### config.mk
export PLATFORM = ihp-sg13g2
export DESIGN_NAME = lsu_sequencer_flat
export DESIGN_NICKNAME = d
export VERILOG_FILES = /design/src/rtl/lsu_sequencer_if.sv /design/src/rtl/lsu_sequencer.sv /design/src/flat_wrapper.sv
export SDC_FILE = /design/constraint.sdc
export NUM_CORES = 1
export LEC_CHECK = 0
export BUFFER_PORTS_ARGS = -buffer_cell sg13g2_buf_4
export CAP_MARGIN = 30
export CORE_UTILIZATION = 25
export CTS_BUF_LIST = sg13g2_buf_16
export CTS_CLUSTER_DIAMETER = 150
export DETAILED_ROUTE_END_ITERATION = 8
export PLACE_DENSITY = 0.54
export SETUP_SLACK_MARGIN = 0.05
export SLEW_MARGIN = 15
export SYNTH_ARGS = -nofsm -noshare
export SYNTH_HDL_FRONTEND = slang
export SYNTH_SLANG_ARGS = --single-unit
### constraint.sdc
create_clock -name clk_i -period 2.25 [get_ports clk_i]
set_input_delay 0.1125 -clock clk_i [delete_from_list [all_inputs] [get_ports clk_i]]
set_output_delay 0.1125 -clock clk_i [all_outputs]
set_load 0.03 [all_outputs]
### src/rtl/lsu_sequencer_if.sv
// Memory-side bus of the load/store sequencer: request with byte enables and
// lane-replicated write data, answered by a ready strobe carrying the read word.
interface lsu_sequencer_if #(
  parameter int unsigned ADDR_WIDTH = 32
);
  logic                  mem_req_o;
  logic                  mem_we_o;
  logic [ADDR_WIDTH-1:0] mem_addr_o;
  logic [3:0]            mem_be_o;
  logic [31:0]           mem_wdata_o;
  logic                  mem_ready_i;
  logic [31:0]           mem_rdata_i;

  modport master (
    output mem_req_o, mem_we_o, mem_addr_o, mem_be_o, mem_wdata_o,
    input  mem_ready_i, mem_rdata_i
  );

  modport slave (
    input  mem_req_o, mem_we_o, mem_addr_o, mem_be_o, mem_wdata_o,
    output mem_ready_i, mem_rdata_i
  );
endinterface

### src/rtl/lsu_sequencer.sv
// Load/store sequencer between the CPU memory stage and a variable-latency word RAM.
// Optional access timeout is built when MEM_TIMEOUT_EN is defined.
module lsu_sequencer #(
  parameter int unsigned ADDR_WIDTH = 32
`ifdef MEM_TIMEOUT_EN
  , parameter int unsigned TIMEOUT_CYCLES = 255
`endif
) (
  input  logic                  clk_i,
  input  logic                  rst_ni,
  input  logic                  req_i,
  input  logic                  we_i,
  input  logic [1:0]            memType_i,
  input  logic                  memSign_i,
  input  logic [ADDR_WIDTH-1:0] addr_i,
  input  logic [31:0]           wdata_i,
  output logic                  stall_o,
  output logic                  done_o,
  output logic                  err_o,
  output logic [31:0]           rdata_o,
  lsu_sequencer_if.master       mem
);

  typedef enum logic [1:0] {S_IDLE, S_ACCESS, S_RESP} state_t;

  state_t      state_q, state_d;
  logic [1:0]  type_q;
  logic        sign_q;
  logic [1:0]  lane_q;
  logic        illegal;
  logic        timeout_hit;
  logic [3:0]  be_d;
  logic [31:0] wdata_d;
  logic [31:0] shifted;
  logic [31:0] load_data;

  assign illegal = (memType_i == 2'b11)
                 | ((memType_i == 2'b10) & addr_i[0])
                 | ((memType_i == 2'b00) & (|addr_i[1:0]));

`ifdef MEM_TIMEOUT_EN
  logic [7:0] cnt_q;
  // Checked one cycle early so the request drops after exactly TIMEOUT_CYCLES waits.
  assign timeout_hit = !mem.mem_ready_i && (cnt_q == 8'(TIMEOUT_CYCLES - 1));
`else
  assign timeout_hit = 1'b0;
`endif

  // NOTE: every combinational output gets a default first so no path leaves it
  // unassigned, which would otherwise infer a latch.
  always_comb begin
    state_d = state_q;
    stall_o = 1'b0;
    case (state_q)
      S_IDLE: begin
        stall_o = req_i;
        if (req_i) state_d = illegal ? S_RESP : S_ACCESS;
      end
      S_ACCESS: begin
        stall_o = 1'b1;
        if (mem.mem_ready_i || timeout_hit) state_d = S_RESP;
      end
      S_RESP:  state_d = S_IDLE;
      default: state_d = S_IDLE;
    endcase
  end

  always_comb begin
    be_d    = 4'b1111;
    wdata_d = wdata_i;
    case (memType_i)
      2'b01: begin
        be_d    = 4'b0001 << addr_i[1:0];
        wdata_d = {4{wdata_i[7:0]}};
      end
      2'b10: begin
        be_d    = addr_i[1] ? 4'b1100 : 4'b0011;
        wdata_d = {2{wdata_i[15:0]}};
      end
      default: ;
    endcase
  end

  // Lane selection uses the latched address so input changes mid-access are harmless.
  assign shifted = mem.mem_rdata_i >> {lane_q, 3'b000};

  always_comb begin
    load_data = mem.mem_rdata_i;
    case (type_q)
      2'b01: load_data = {{24{sign_q & shifted[7]}}, shifted[7:0]};
      2'b10: load_data = {{16{sign_q & shifted[15]}}, shifted[15:0]};
      default: ;
    endcase
  end

  // NOTE: sequential state uses non-blocking assignments so every register
  // samples pre-edge values regardless of statement order.
  always_ff @(posedge clk_i) begin
    if (!rst_ni) state_q <= S_IDLE;
    else         state_q <= state_d;
  end

  always_ff @(posedge clk_i) begin
    if (!rst_ni) begin
      mem.mem_req_o   <= 1'b0;
      mem.mem_we_o    <= 1'b0;
      mem.mem_addr_o  <= '0;
      mem.mem_be_o    <= 4'b0000;
      mem.mem_wdata_o <= 32'h0;
      done_o          <= 1'b0;
      err_o           <= 1'b0;
      rdata_o         <= 32'h0;
      type_q          <= 2'b00;
      sign_q          <= 1'b0;
      lane_q          <= 2'b00;
`ifdef MEM_TIMEOUT_EN
      cnt_q           <= 8'd0;
`endif
    end else begin
      done_o <= 1'b0;
      err_o  <= 1'b0;
      case (state_q)
        S_IDLE: begin
          if (req_i && illegal) begin
            done_o  <= 1'b1;
            err_o   <= 1'b1;
            rdata_o <= 32'h0;
          end else if (req_i) begin
            mem.mem_req_o   <= 1'b1;
            mem.mem_we_o    <= we_i;
            mem.mem_addr_o  <= {addr_i[ADDR_WIDTH-1:2], 2'b00};
            mem.mem_be_o    <= be_d;
            mem.mem_wdata_o <= wdata_d;
            type_q          <= memType_i;
            sign_q          <= memSign_i;
            lane_q          <= addr_i[1:0];
`ifdef MEM_TIMEOUT_EN
            cnt_q           <= 8'd0;
`endif
          end
        end
        S_ACCESS: begin
          if (mem.mem_ready_i) begin
            mem.mem_req_o <= 1'b0;
            done_o        <= 1'b1;
            rdata_o       <= mem.mem_we_o ? 32'h0 : load_data;
          end else if (timeout_hit) begin
            mem.mem_req_o <= 1'b0;
            done_o        <= 1'b1;
            err_o         <= 1'b1;
            rdata_o       <= 32'h0;
          end
`ifdef MEM_TIMEOUT_EN
          if (!mem.mem_ready_i) cnt_q <= cnt_q + 8'd1;
`endif
        end
        default: ;
      endcase
    end
  end

endmodule

### src/flat_wrapper.sv
// flat-port wrapper written by rule: the top's interface ports become plain ports
module lsu_sequencer_flat 
#(
  parameter int unsigned ADDR_WIDTH = 32

)
  (clk_i, rst_ni, req_i, we_i, memType_i, memSign_i, addr_i, wdata_i, stall_o, done_o, err_o, rdata_o, mem_mem_req_o, mem_mem_we_o, mem_mem_addr_o, mem_mem_be_o, mem_mem_wdata_o, mem_mem_ready_i, mem_mem_rdata_i);
  lsu_sequencer_if #(.ADDR_WIDTH(ADDR_WIDTH)) mem_i ();
  input  logic clk_i;
  input  logic rst_ni;
  input  logic req_i;
  input  logic we_i;
  input  logic [1:0] memType_i;
  input  logic memSign_i;
  input  logic [ADDR_WIDTH-1:0] addr_i;
  input  logic [31:0] wdata_i;
  output logic stall_o;
  output logic done_o;
  output logic err_o;
  output logic [31:0] rdata_o;
  output wire logic [$bits(mem_i.mem_req_o)-1:0] mem_mem_req_o;
  output wire logic [$bits(mem_i.mem_we_o)-1:0] mem_mem_we_o;
  output wire logic [$bits(mem_i.mem_addr_o)-1:0] mem_mem_addr_o;
  output wire logic [$bits(mem_i.mem_be_o)-1:0] mem_mem_be_o;
  output wire logic [$bits(mem_i.mem_wdata_o)-1:0] mem_mem_wdata_o;
  input wire logic [$bits(mem_i.mem_ready_i)-1:0] mem_mem_ready_i;
  input wire logic [$bits(mem_i.mem_rdata_i)-1:0] mem_mem_rdata_i;
  assign mem_mem_req_o = mem_i.mem_req_o;
  assign mem_mem_we_o = mem_i.mem_we_o;
  assign mem_mem_addr_o = mem_i.mem_addr_o;
  assign mem_mem_be_o = mem_i.mem_be_o;
  assign mem_mem_wdata_o = mem_i.mem_wdata_o;
  assign mem_i.mem_ready_i = mem_mem_ready_i;
  assign mem_i.mem_rdata_i = mem_mem_rdata_i;
  lsu_sequencer #(.ADDR_WIDTH(ADDR_WIDTH)) u_core (.clk_i(clk_i), .rst_ni(rst_ni), .req_i(req_i), .we_i(we_i), .memType_i(memType_i), .memSign_i(memSign_i), .addr_i(addr_i), .wdata_i(wdata_i), .stall_o(stall_o), .done_o(done_o), .err_o(err_o), .rdata_o(rdata_o), .mem(mem_i));
endmodule
Yosys cells after proc, flatten, opt, wreduce, memory -nomap -nowiden:

Cells that the tools add are included.

* register bits after elaboration: 109
* bits of input ports: 104
* output and inout port bits: 105

* equal/unequal tests: 10
* shifts and indexed selects: 2
* multiplexer cells: 20
* bitwise logic cells: 7
* reduce and logical (&&, ||, !) cells: 10

Operator list (count)
* 32-bit one-hot mux with 2 select lines: 3
* 32-bit two-way mux: 3
* 32-bit by 5-bit right shift with 16-bit output: 1
* 4-bit one-hot mux with 2 select lines: 1
* 2-bit by 1-bit == test with 1-bit output, second input constant: 3
* 2-bit == test, second input constant: 3
* 2-bit two-way mux: 3
* 2-bit inequality test, second input constant: 3
* 1-bit one-hot mux with 2 select lines: 3
* 3-bit AND reduction: 2
* 1-bit two-way mux: 5
* 1-bit AND: 4
* 2-bit logical NOT: 2
* 4-bit two-way mux: 1
* 2-bit one-hot mux with 2 select lines: 1
* 2-bit AND reduction: 2
* 4-bit AND reduction: 1
* 1-bit by 2-bit << shifter with 4-bit output, first input constant: 1
* 2-bit by 1-bit inequality test with 1-bit output, second input constant: 1
* 1-bit bitwise OR: 2
* 2-bit nonzero test: 1
* 2-bit OR reduction: 1
* 1-bit logical AND: 1
* 1-bit inverter: 1

Longest topological paths before layout:

Gate-level depths: netlist of run 1.

* depth in word-level cells: 7
* depth in mapped cells: 9
* mapped depth without buffers: 5

Least setup slack after synthesis of run 1:

Ideal clock, no wire load.

* path kind: flip-flop to flip-flop
* start point: register u_core.lane_q[0]
* end point: register u_core.rdata_o[20]
* data arrival time: 912 ps
* setup slack: 1217 ps
* stages on the path, launching flop included: 9
* path through: dfrbpq_1 buf_4 buf_8 mux2_1 a221oi_1 nand3b_1 buf_4 buf_8 nand2_1

* longest elaborated chain between the ends: 6

Ends and longest elaborated chain
* from (decl): line lsu_sequencer.sv:29 `logic [1:0] lane_q;`
* from (signal assigned): line lsu_sequencer.sv:136 `lane_q <= addr_i[1:0];`
* 32-bit by 5-bit right shift with 16-bit output (*): line lsu_sequencer.sv:85 `assign shifted = mem.mem_rdata_i >> {lane_q, 3'b000};`
* 1-bit AND (on tied branches): line lsu_sequencer.sv:91, lsu_sequencer.sv:90
* 32-bit one-hot mux with 2 select lines (*): line lsu_sequencer.sv:89 `case (type_q)`
* 32-bit two-way mux (*): line lsu_sequencer.sv:146 `rdata_o <= mem.mem_we_o ? 32'h0 : load_data;`
* 32-bit two-way mux (*): line lsu_sequencer.sv:143 `if (mem.mem_ready_i) begin`
* 32-bit one-hot mux with 2 select lines (*): line lsu_sequencer.sv:122 `case (state_q)`
* to (signal assigned): line lsu_sequencer.sv:146
* to (decl): line lsu_sequencer.sv:20 `output logic [31:0] rdata_o,`

Every way passes the cells marked *; elsewhere a longest branch is shown, timed or not. The select of a mux whose other input is x is not followed.
A chain may end at the register's enable or synchronous reset.

Worst setup path after layout of run 1:

* start point: register u_core.state_q[1]
* end point: register u_core.rdata_o[20]

* longest elaborated chain between the ends: 3

Ends and longest elaborated chain
* from (decl): line lsu_sequencer.sv:26 `state_t state_q, state_d;`
* from (signal assigned): line lsu_sequencer.sv:100 `else state_q <= state_d;`
* 2-bit by 1-bit == test with 1-bit output / 2-bit logical NOT (equally long branches): line lsu_sequencer.sv:122
* 2-bit inequality test (no source line), or another cell as far along
* 3-bit AND reduction (no source line)

Parallel ways exist; a longest one is shown, timed or not.

==> flow_summary.toml, run 1 <==
[routing]
vias_per_cell = 5.30
drtAntennaViolNets = 0
drt-total-wl_mm = 27.1
drt_iter0_drc = 242
drt-pass1-iter-count = 6
drc = 0
vias = 4937
wl_per_cell_um = 29.1

[run_status]
status = "complete, but fails checks"
violations = "fanout limit"

[power_and_ir_drop]
p_int_w = 0.00416
p_leak_nw = 1810
p_seq_share_pct = 54.5
powerDensity_mw_per_mm2 = 340
p_sw_w = 0.000932
ir_drop_mv = 5.07
switching_share_pct = 18.3
power_frac_comb_pct = 12.6
p_clk_share_pct = 32.9

[timing]
slew_headroom_pct = 86.4
setup_ws_ns = 0.869
worstMarginPinSlew_ns = 0.340
slew_violations = 0
period_needed_ns = 1.38
layout_worst_path_cycle_share_pct = 61.4
rsz0062_at_grt = "no"
finalSetupViolCount = 0
setup_tns_ns = 0
hold_viol_final = 0
fanout_violations = 1
skew_ns = 0.00417
clock.fmax_ghz = 0.724

[grt]
grt_pass1_vias = 5322
grt_max_degree = 17
antenna_found_initial = 0
grt_pass1_wl_mm = 39.7
grt_overflow_total = 0
track_usage_pct = 6.16

[clocking]
cts_made_buffers = 17
cts_hold_buf = 0
clkTransAtPathRegs_ns = 0.03
cts_root_buf = "buf_16"
cts_sinks = 109
htree_levels = 4
cts_setup_buffers = 0
cts.repair.resized = 0
clockBufferDepth = 2
cts_tree = "done"
clk_latency_ns = 0.22

[placement]
dp_hpwl_mm = 22.8
post-place-cells = 912
port_buffers = 206
dpl_worst_slack_ns = 0.678
place_area_mm2 = 0.0142
place.gp.congestion = 0.548

[layout]
layout-drive-gt1-share_pct = 25.2
final_cells = 932
nets = 1035
area_delta_synth_final_pct = 39.3
fin_area_mm2 = 0.0150
antenna_cells = 0
num-fill-cells = 2713
fin_util_pct = 35.4

[critical_path]
startpoint = "u_core.state_q[1]$_SDFFE_PN0P_"
crit_chain = "nand2b_2 > nor3_1 > nand3b_1 > buf_1 > nand2_1"
critPathRequiredTime_ns = 2.35
r2r-start = "u_core.state_q[1]$_SDFFE_PN0P_"
crit_arrival_ns = 1.48
cpPeakStageDelay_ns = 0.32
worst-path-buf-inv = 1
reg2reg_depth = 5
cp_max_fo = 8
startpoint_type = "flip-flop"
rrSetupSlack_ns = 0.87
r2r-end = "u_core.rdata_o[20]$_SDFFE_PN0P_"
path_delay_family = "simple AND/OR/NAND/NOR gates"
worst-setup-path-type = "flip-flop to flip-flop"
crit_path_end_kind = "flip-flop"
worst_path_max_delay_cell = "nand3b_1"

[synthesis]
ys_top_cells_by_area = "dfrbpq_1, mux2_1, and2_1"
synth-simple-area-share_pct = 19.7
avgSynthCellArea_um2 = 18.2
synth_compound_area_share_pct = 9.95
syn_inst = 590
synth_seq_cells = 109
yosysTopAreaCellShare_pct = 49.8
synthMuxAreaShare_pct = 12.7
synth.largest_area_cell = "dfrbpq_1"
yosys_warnings = 1
synth-xor-area-share_pct = 0.406
synthDistinctLibCells = 35
synth_comb_area_leader = "simple AND/OR/NAND/NOR gates"
synth_area_mm2 = 0.0107
seq_area_frac_synth_pct = 49.8

[worst_hold_path]
min_to = "u_core.state_q[1]$_SDFFE_PN0P_"
hp-start = "rst_ni"
holdPathStages = 3
hold_path_class = "input pin to flip-flop"

[die]
die_y_um = 242
die-area_mm2 = 0.0587
rows = 54
initial_core_util_pct = 25.4
die_width_um = 242
ios = 209
core_mm2 = 0.0422
tap_cells = 0

[flow_run]
cap_violations = 0
power groups by stage:
| stage | combinational [W] | clock (W) | sequential (W) |
|---|---|---|---|
| 4_1_cts | 0.000646 | 0.00173 | 0.00278 |
| 3_3_place_gp | 0.000643 | 0 | 0.00280 |
| 6_report | 0.000641 | 0.00168 | 0.00277 |
| 2_1_floorplan | 0.000322 | 0 | 0.00286 |
| 3_5_place_dp | 0.000644 | 0 | 0.00280 |
| 5_1_grt | 0.000696 | 0.00180 | 0.00278 |
worst min-delay path: cells and delay by family:
kind | cells | cell delay, ns
buf+inv | 1 | 0.07
simple gates | 1 | 0.05
compound gates | 1 | 0.03
flip-flops by register name, indices dropped and copies added (netlist names):
signal                  count
u_core.mem.mem_req_o        1
u_core.rdata_o             32
u_core.lane_q               2
u_core.type_q               2
u_core.done_o               1
u_core.mem.mem_addr_o      30
u_core.err_o                1
u_core.mem.mem_be_o         4
u_core.mem.mem_wdata_o     32
u_core.sign_q               1
u_core.mem.mem_we_o         1
u_core.state_q              2
worst max-delay path by stage:
stage	end	cells past startpoint
2_1_floorplan	u_core.rdata_o[20]$_SDFFE_PN0P_	8
3_3_place_gp	u_core.mem.mem_addr_o[9]$_SDFFE_PN0P_	9
3_5_place_dp	u_core.mem.mem_addr_o[4]$_SDFFE_PN0P_	9
4_1_cts	u_core.rdata_o[21]$_SDFFE_PN0P_	7
5_1_grt	u_core.rdata_o[21]$_SDFFE_PN0P_	5
6_report	u_core.rdata_o[20]$_SDFFE_PN0P_	5
synth_stat cells:
| library cell | count |
|---|---|
| nand2b_1 | 28 |
| nor2b_2 | 1 |
| nand4_1 | 4 |
| xnor2_1 | 2 |
| a21oi_2 | 1 |
| nand2_1 | 49 |
| nor2b_1 | 26 |
| tielo | 1 |
| tiehi | 1 |
| nand2_2 | 1 |
| a21o_1 | 9 |
| nor2_2 | 3 |
| xor2_1 | 1 |
| o21ai_1 | 13 |
| and3_1 | 3 |
| buf_16 | 5 |
| and2_1 | 56 |
| mux4_1 | 1 |
| nor3_2 | 1 |
| a22oi_1 | 39 |
| inv_1 | 5 |
| buf_8 | 9 |
| buf_1 | 15 |
| or3_1 | 2 |
| nand2b_2 | 2 |
| nand3_1 | 9 |
| buf_2 | 14 |
| buf_4 | 6 |
| a21oi_1 | 39 |
| nor2_1 | 40 |
| a221oi_1 | 3 |
| mux2_1 | 73 |
| nand3b_1 | 2 |
| dfrbpq_1 | 109 |
| nor3_1 | 17 |
per-stage QoR:
step	total power (W)	hold WS, ns
4_1_cts	0.00516	0.0568
5_1_grt	0.00528	0.0562
2_1_floorplan	0.00318	0.227
3_5_place_dp	0.00344	0.282
3_3_place_gp	0.00344	0.280
6_report	0.00509	0.0807
area by class of cell:
type	instances	area (um2)	share of cell area, %
clock buffers	17	771	5.16
clock inverters	3	16.3	0.109
inverters	5	27.2	0.182
multi-input cells	425	4590	30.7
flip-flops and latches	109	5340	35.7
tie cells	111	806	5.39
repair buffers	262	3400	22.8
logic make-up after synthesis:
family | count (synthesis)
and+or+nand+nor | 244
DFF | 109
AOI/OAI and AO/OA | 104
muxes | 74
buffers and inverters | 54
xor gates and xnor gates | 3
other | 2
placed cells by master (no fill, tap or decap), types with 4 or more instances in the layout:
master / n
nand2_1: 49
nor2b_1: 26
tiehi: 109
buf_4: 206
nor2_1: 40
dfrbpq_1: 109
and2_1: 56
a22oi_1: 39
nand4_1: 4
nand2b_1: 28
nand3_1: 9
a21oi_1: 39
buf_16: 17
inv_1: 8
a21o_1: 9
nor3_1: 17
mux2_1: 73
o21ai_1: 13
buf_1: 53
routing by layer:
layer   wire length [um]  GRT usage [%]
Metal2             14200           14.5
Metal3             12700           10.5
Metal4               262              0
Metal5                 0              0
(Power assumes the default switching activity.)
==> run 2, diff against run 1 <==
ABC_AREA = 1   (was not set)
PLACE_DENSITY = 0.55   (was 0.54)
clock period = 1.35 ns   (was 2.25 ns; I/O delays follow)
==> flow_summary.toml, run 2 <==
[run_status]
status = "complete, but fails checks"
violations = "fanout limit"

[grt]
track_usage_pct = 6.62
grt_overflow_total = 0
antenna_found_initial = 0
grt_pass1_vias = 5863
grt_pass1_wl_mm = 41.6
grt_max_degree = 17

[critical_path]
crit_path_end_kind = "flip-flop"
crit_arrival_ns = 1.30
cp_max_fo = 8
worst-setup-path-type = "flip-flop to flip-flop"
reg2reg_depth = 7
critPathRequiredTime_ns = 1.44
startpoint_type = "flip-flop"

[layout]
area_delta_synth_final_pct = 48.0
multi_input_area_mm2 = 0.00394
mostFrequentLayoutCells = "buf_4, a21oi_1, nand2_1, dfrbpq_1, tiehi"
fin_area_mm2 = 0.0151
layout-drive-gt1-share_pct = 24.7
num-fill-cells = 2639
antenna_cells = 0
largestRegisters = "u_core.mem.mem_wdata_o: 32 flops, u_core.rdata_o: 32 flops, u_core.mem.mem_addr_o: 30 flops"
regArea_mm2 = 0.00534
layout_commonest_cell = "buf_4"
nets = 1162

[synthesis]
synth_comb_area_leader = "compound AO/OA/AOI/OAI gates"
synth_compound_area_share_pct = 22.1
synth-simple-area-share_pct = 16.4
yosys_warnings = 1
synth_area_mm2 = 0.0102
synthMuxAreaShare_pct = 0
synth.most_common_cell = "a21oi_1"
synth-xor-area-share_pct = 0
synthFlopType = "dfrbpq_1"
syn_inst = 690
yosysTopAreaCellShare_pct = 52.3
synthTopCellsByCount = "a21oi_1, nand2_1, dfrbpq_1, o21ai_1, inv_1"
synthDistinctLibCells = 26
seq_area_frac_synth_pct = 52.3
ys_top_cells_by_area = "dfrbpq_1, a21oi_1, nand2_1"
avgSynthCellArea_um2 = 14.8
synth.largest_area_cell = "dfrbpq_1"
synth_seq_cells = 109

[routing]
drtAntennaViolNets = 0
wl_metal2_mm = 14.2
wl_metal4_um = 181
wl_per_cell_um = 26.4
dr_wl_metal3_mm = 13.6
drt-total-wl_mm = 27.9
drt-pass1-iter-count = 4
vias_per_cell = 5.14
drt_iter0_drc = 203
drc = 0
vias = 5440

[die]
die_y_um = 237
tap_cells = 0
rows = 53
die_width_um = 237
die-area_mm2 = 0.0562
core_mm2 = 0.0404
initial_core_util_pct = 25.3
ios = 209

[timing]
fanout_violations = 1
slew_headroom_pct = 91.2
hold_viol_final = 0
clock.fmax_ghz = 0.825
finalSetupViolCount = 0
period_needed_ns = 1.21
rsz0062_at_grt = "yes"
slew_violations = 0
layout_worst_path_cycle_share_pct = 89.8
setup_tns_ns = 0
worstMarginPinSlew_ns = 0.221
skew_ns = 0.00384

[worst_hold_path]
holdPathStages = 3
hold_path_class = "input pin to flip-flop"

[clocking]
clockBufferDepth = 2
cts_tree = "done"
clkTransAtPathRegs_ns = 0.03
cts_sinks = 109
cts_root_buf = "buf_16"
clk_latency_ns = 0.22
cts_made_buffers = 17
htree_levels = 4

[power_and_ir_drop]
power_frac_comb_pct = 13.5
ir_drop_mv = 26.2
p_leak_nw = 1670
p_seq_share_pct = 54.3
p_sw_w = 0.00167
p_int_w = 0.00693
switching_share_pct = 19.4
p_clk_share_pct = 32.3
powerDensity_mw_per_mm2 = 569

[placement]
place_area_mm2 = 0.0143
dp_hpwl_mm = 23.6
place.gp.congestion = 0.586
port_buffers = 206

[flow_run]
cap_violations = 0
-- run 2: power by group through the flow --
stage	Combinational (W)	Sequential, W	Clock, W
after detailed placement	0.00116	0.00470	0
after global placement	0.00115	0.00470	0
final	0.00116	0.00467	0.00278
after global routing	0.00126	0.00468	0.00297
after floorplan	0.000433	0.00483	0
after CTS	0.00116	0.00467	0.00286
-- run 2: kinds of logic after synthesis --
| kind of cell | count (synthesis) |
|---|---|
| and+or+nand+nor | 210 |
| other | 2 |
| AOI/OAI and AO/OA | 239 |
| buffers and inverters | 130 |
| DFF | 109 |
-- run 2: per-layer routing --
metal	share of wire (%)	up-vias	GRT usage, %
Metal5	0.079	-	0
Metal1	-	3010	-
Metal2	51	2381	15.1
Metal3	49	45	11.7
Metal4	0.65	4	0
-- run 2: timing repair --
item                                    4_1_cts  5_1_grt
setup buffers                                 0        3
hold buffers                                  0        0
endpoints found under the setup margin        0       62
gates resized for setup                       0        8
-- run 2: final timing paths --
kind	start	end	slack [ns]
setup / recovery	u_core.state_q[0]$_SDFFE_PN0P_	u_core.rdata_o[16]$_SDFFE_PN0P_	0.14
hold / removal	wdata_i[22]	u_core.mem.mem_wdata_o[22]$_SDFFE_PN0P_	0.03
setup reg to reg	u_core.state_q[0]$_SDFFE_PN0P_	u_core.rdata_o[16]$_SDFFE_PN0P_	0.14
hold reg to reg	u_core.mem.mem_addr_o[15]$_SDFFE_PN0P_	u_core.mem.mem_addr_o[15]$_SDFFE_PN0P_	0.29
-- run 2: layout make-up --
type	count	share of cell area, %
sequential	109	35.3
inverter	74	2.71
multi-input combinational	449	26.1
timing repair buffer	296	25.3
clock buffer	17	5.10
clock inverter	3	0.108
tie	111	5.33
-- run 2: critical path, stage by stage (launching register included) --
cell	delay, ns
dfrbpq_1	0.21
nor3_2	0.16
nand3_1	0.18
a21oi_2	0.17
buf_4	0.16
buf_8	0.09
nand2_1	0.06
a21oi_1	0.06
-- run 2: through the flow --
stage | instances | setup slack (ns) | util, % | hold WS (ns) | total power, W
after CTS | 1056 | 0.0642 | 37.3 | 0.00252 | 0.00869
after floorplan | 799 | 0.328 | - | 0.173 | 0.00526
final | 1059 | 0.137 | 37.4 | 0.0257 | 0.00860
after global routing | 1059 | 0.0265 | 37.4 | 0.0115 | 0.00891
after detailed placement | 1036 | 0.0924 | 35.3 | 0.251 | 0.00586
after global placement | 1036 | 0.124 | 35.3 | 0.245 | 0.00586
==> run 3, diff against run 2 <==
ABC_AREA = not set   (was 1)
PLACE_DENSITY = 0.54   (was 0.55)
==> flow_summary.toml, run 3 (synthesis gave the netlist of run 1 again) <==
[routing]
drt_iter0_drc = 190
wl_metal2_mm = 14.2
dr_wl_metal3_mm = 12.8
vias = 5035
wl_metal4_um = 506
drc = 0
drt-pass1-iter-count = 4
routed.top_layer = "Metal4"
vias_per_cell = 5.37
wl_per_cell_um = 29.3
drtAntennaViolNets = 0
drt-total-wl_mm = 27.5

[timing]
slew_headroom_pct = 87.8
hold_viol_final = 0
period_needed_ns = 1.26
worstMarginPinSlew_ns = 0.305
rsz0062_at_grt = "no"
clock.fmax_ghz = 0.797
fanout_violations = 1
layout_worst_path_cycle_share_pct = 93.0
slew_violations = 0
skew_ns = 0.00748
setup_tns_ns = 0
finalSetupViolCount = 0

[die]
core_mm2 = 0.0422
die_width_um = 242
tap_cells = 0
rows = 54
die_y_um = 242
ios = 209
initial_core_util_pct = 25.4
die-area_mm2 = 0.0587

[flow_run]
cap_violations = 0

[layout]
area_delta_synth_final_pct = 40.4
fin_area_mm2 = 0.0151
mostFrequentLayoutCells = "buf_4, tiehi, dfrbpq_1, mux2_1, and2_1"
nets = 1040
largestRegisters = "u_core.mem.mem_wdata_o: 32 flops, u_core.rdata_o: 32 flops, u_core.mem.mem_addr_o: 30 flops"
num-fill-cells = 2733
final_cells = 937
fin_util_pct = 35.7
layout-drive-gt1-share_pct = 26.7
layout_commonest_cell = "buf_4"
antenna_cells = 0

[critical_path]
cp_max_fo = 8
critPathRequiredTime_ns = 1.45
crit_chain = "nor2b_1 > and2_1 > a221oi_1 > nand3b_1 > buf_1 > nand2_1"
path_delay_family = "simple AND/OR/NAND/NOR gates"
worst-path-buf-inv = 1
cpPeakStageDelay_ns = 0.25
startpoint_type = "flip-flop"
crit_arrival_ns = 1.36
worst-setup-path-type = "flip-flop to flip-flop"
crit_path_end_kind = "flip-flop"
worst_path_max_delay_cell = "dfrbpq_1"

[placement]
place_area_mm2 = 0.0143
port_buffers = 206
post-place-cells = 917
dp_hpwl_mm = 22.7
place.gp.congestion = 0.547

[run_status]
violations = "fanout limit"
status = "complete, but fails checks"

[clocking]
clkTransAtPathRegs_ns = 0.03
cts_made_buffers = 17
cts_tree = "done"
clockBufferDepth = 2
clk_latency_ns = 0.22
htree_levels = 4
cts_sinks = 109
cts_root_buf = "buf_16"

[grt]
grt_pass1_vias = 5382
antenna_found_initial = 0
track_usage_pct = 6.27
grt_max_degree = 17
grt_overflow_total = 0
grt_pass1_wl_mm = 40.2

[power_and_ir_drop]
p_leak_nw = 1800
finalPower_w = 0.00852
ir_drop_mv = 5.75
powerDensity_mw_per_mm2 = 565

[worst_hold_path]
hold_path_class = "input pin to flip-flop"
## run 3: final timing paths
check,cells after the start,slack (ns),endpoint,start
hold reg to reg,2,0.29,u_core.rdata_o[4]$_SDFFE_PN0P_,u_core.rdata_o[4]$_SDFFE_PN0P_
setup reg to reg,6,0.09,u_core.rdata_o[28]$_SDFFE_PN0P_,u_core.type_q[0]$_SDFFE_PN0P_
setup / recovery,6,0.09,u_core.rdata_o[28]$_SDFFE_PN0P_,u_core.type_q[0]$_SDFFE_PN0P_
hold / removal,3,0.04,u_core.rdata_o[6]$_SDFFE_PN0P_,mem_mem_rdata_i[6]
## run 3: stage by stage
stage / worst slack, ns / hold slack, ns
3_3_place_gp: 0.0827 / 0.268
6_report: 0.0947 / 0.0413
5_1_grt: 0.0577 / 0.00694
4_1_cts: 0.0860 / 0.0120
3_5_place_dp: 0.0653 / 0.269
2_1_floorplan: 0.317 / 0.182
## run 3: timing repair
item | CTS | global route
setup endpoints to repair | 0 | 8
hold buffers | 0 | 0
resized for setup | 0 | 1
setup buffers | 0 | 0
## run 3: metal layers
metal | vias up | track usage, %
Metal1 | 2690 | -
Metal2 | 2273 | 14.9
Metal3 | 72 | 10.5
Metal4 | 0 | 0.0818
Metal5 | - | 0
## run 3: area by class of cell
class	instances	area, um2	share of cell area, %
tie cells	111	806	5.35
multi-input cells	425	4590	30.5
inverters	5	27.2	0.181
clock buffers	17	771	5.12
repair buffers	267	3510	23.3
flip-flops and latches	109	5340	35.5
clock inverters	3	16.3	0.108
## run 3: report_power, final
| group | internal (W) | switching (W) |
|---|---|---|
| sequential | 0.00456 | 0.0000609 |
| clock | 0.00182 | 0.000975 |
| combinational | 0.000556 | 0.000533 |
## run 3: worst reg2reg max path, delay by kind of cell, from the launching register on
kind / cells / stage delay (ns)
compound gates: 1 / 0.07
buf+inv: 1 / 0.21
flops: 1 / 0.25
simple gates: 4 / 0.61
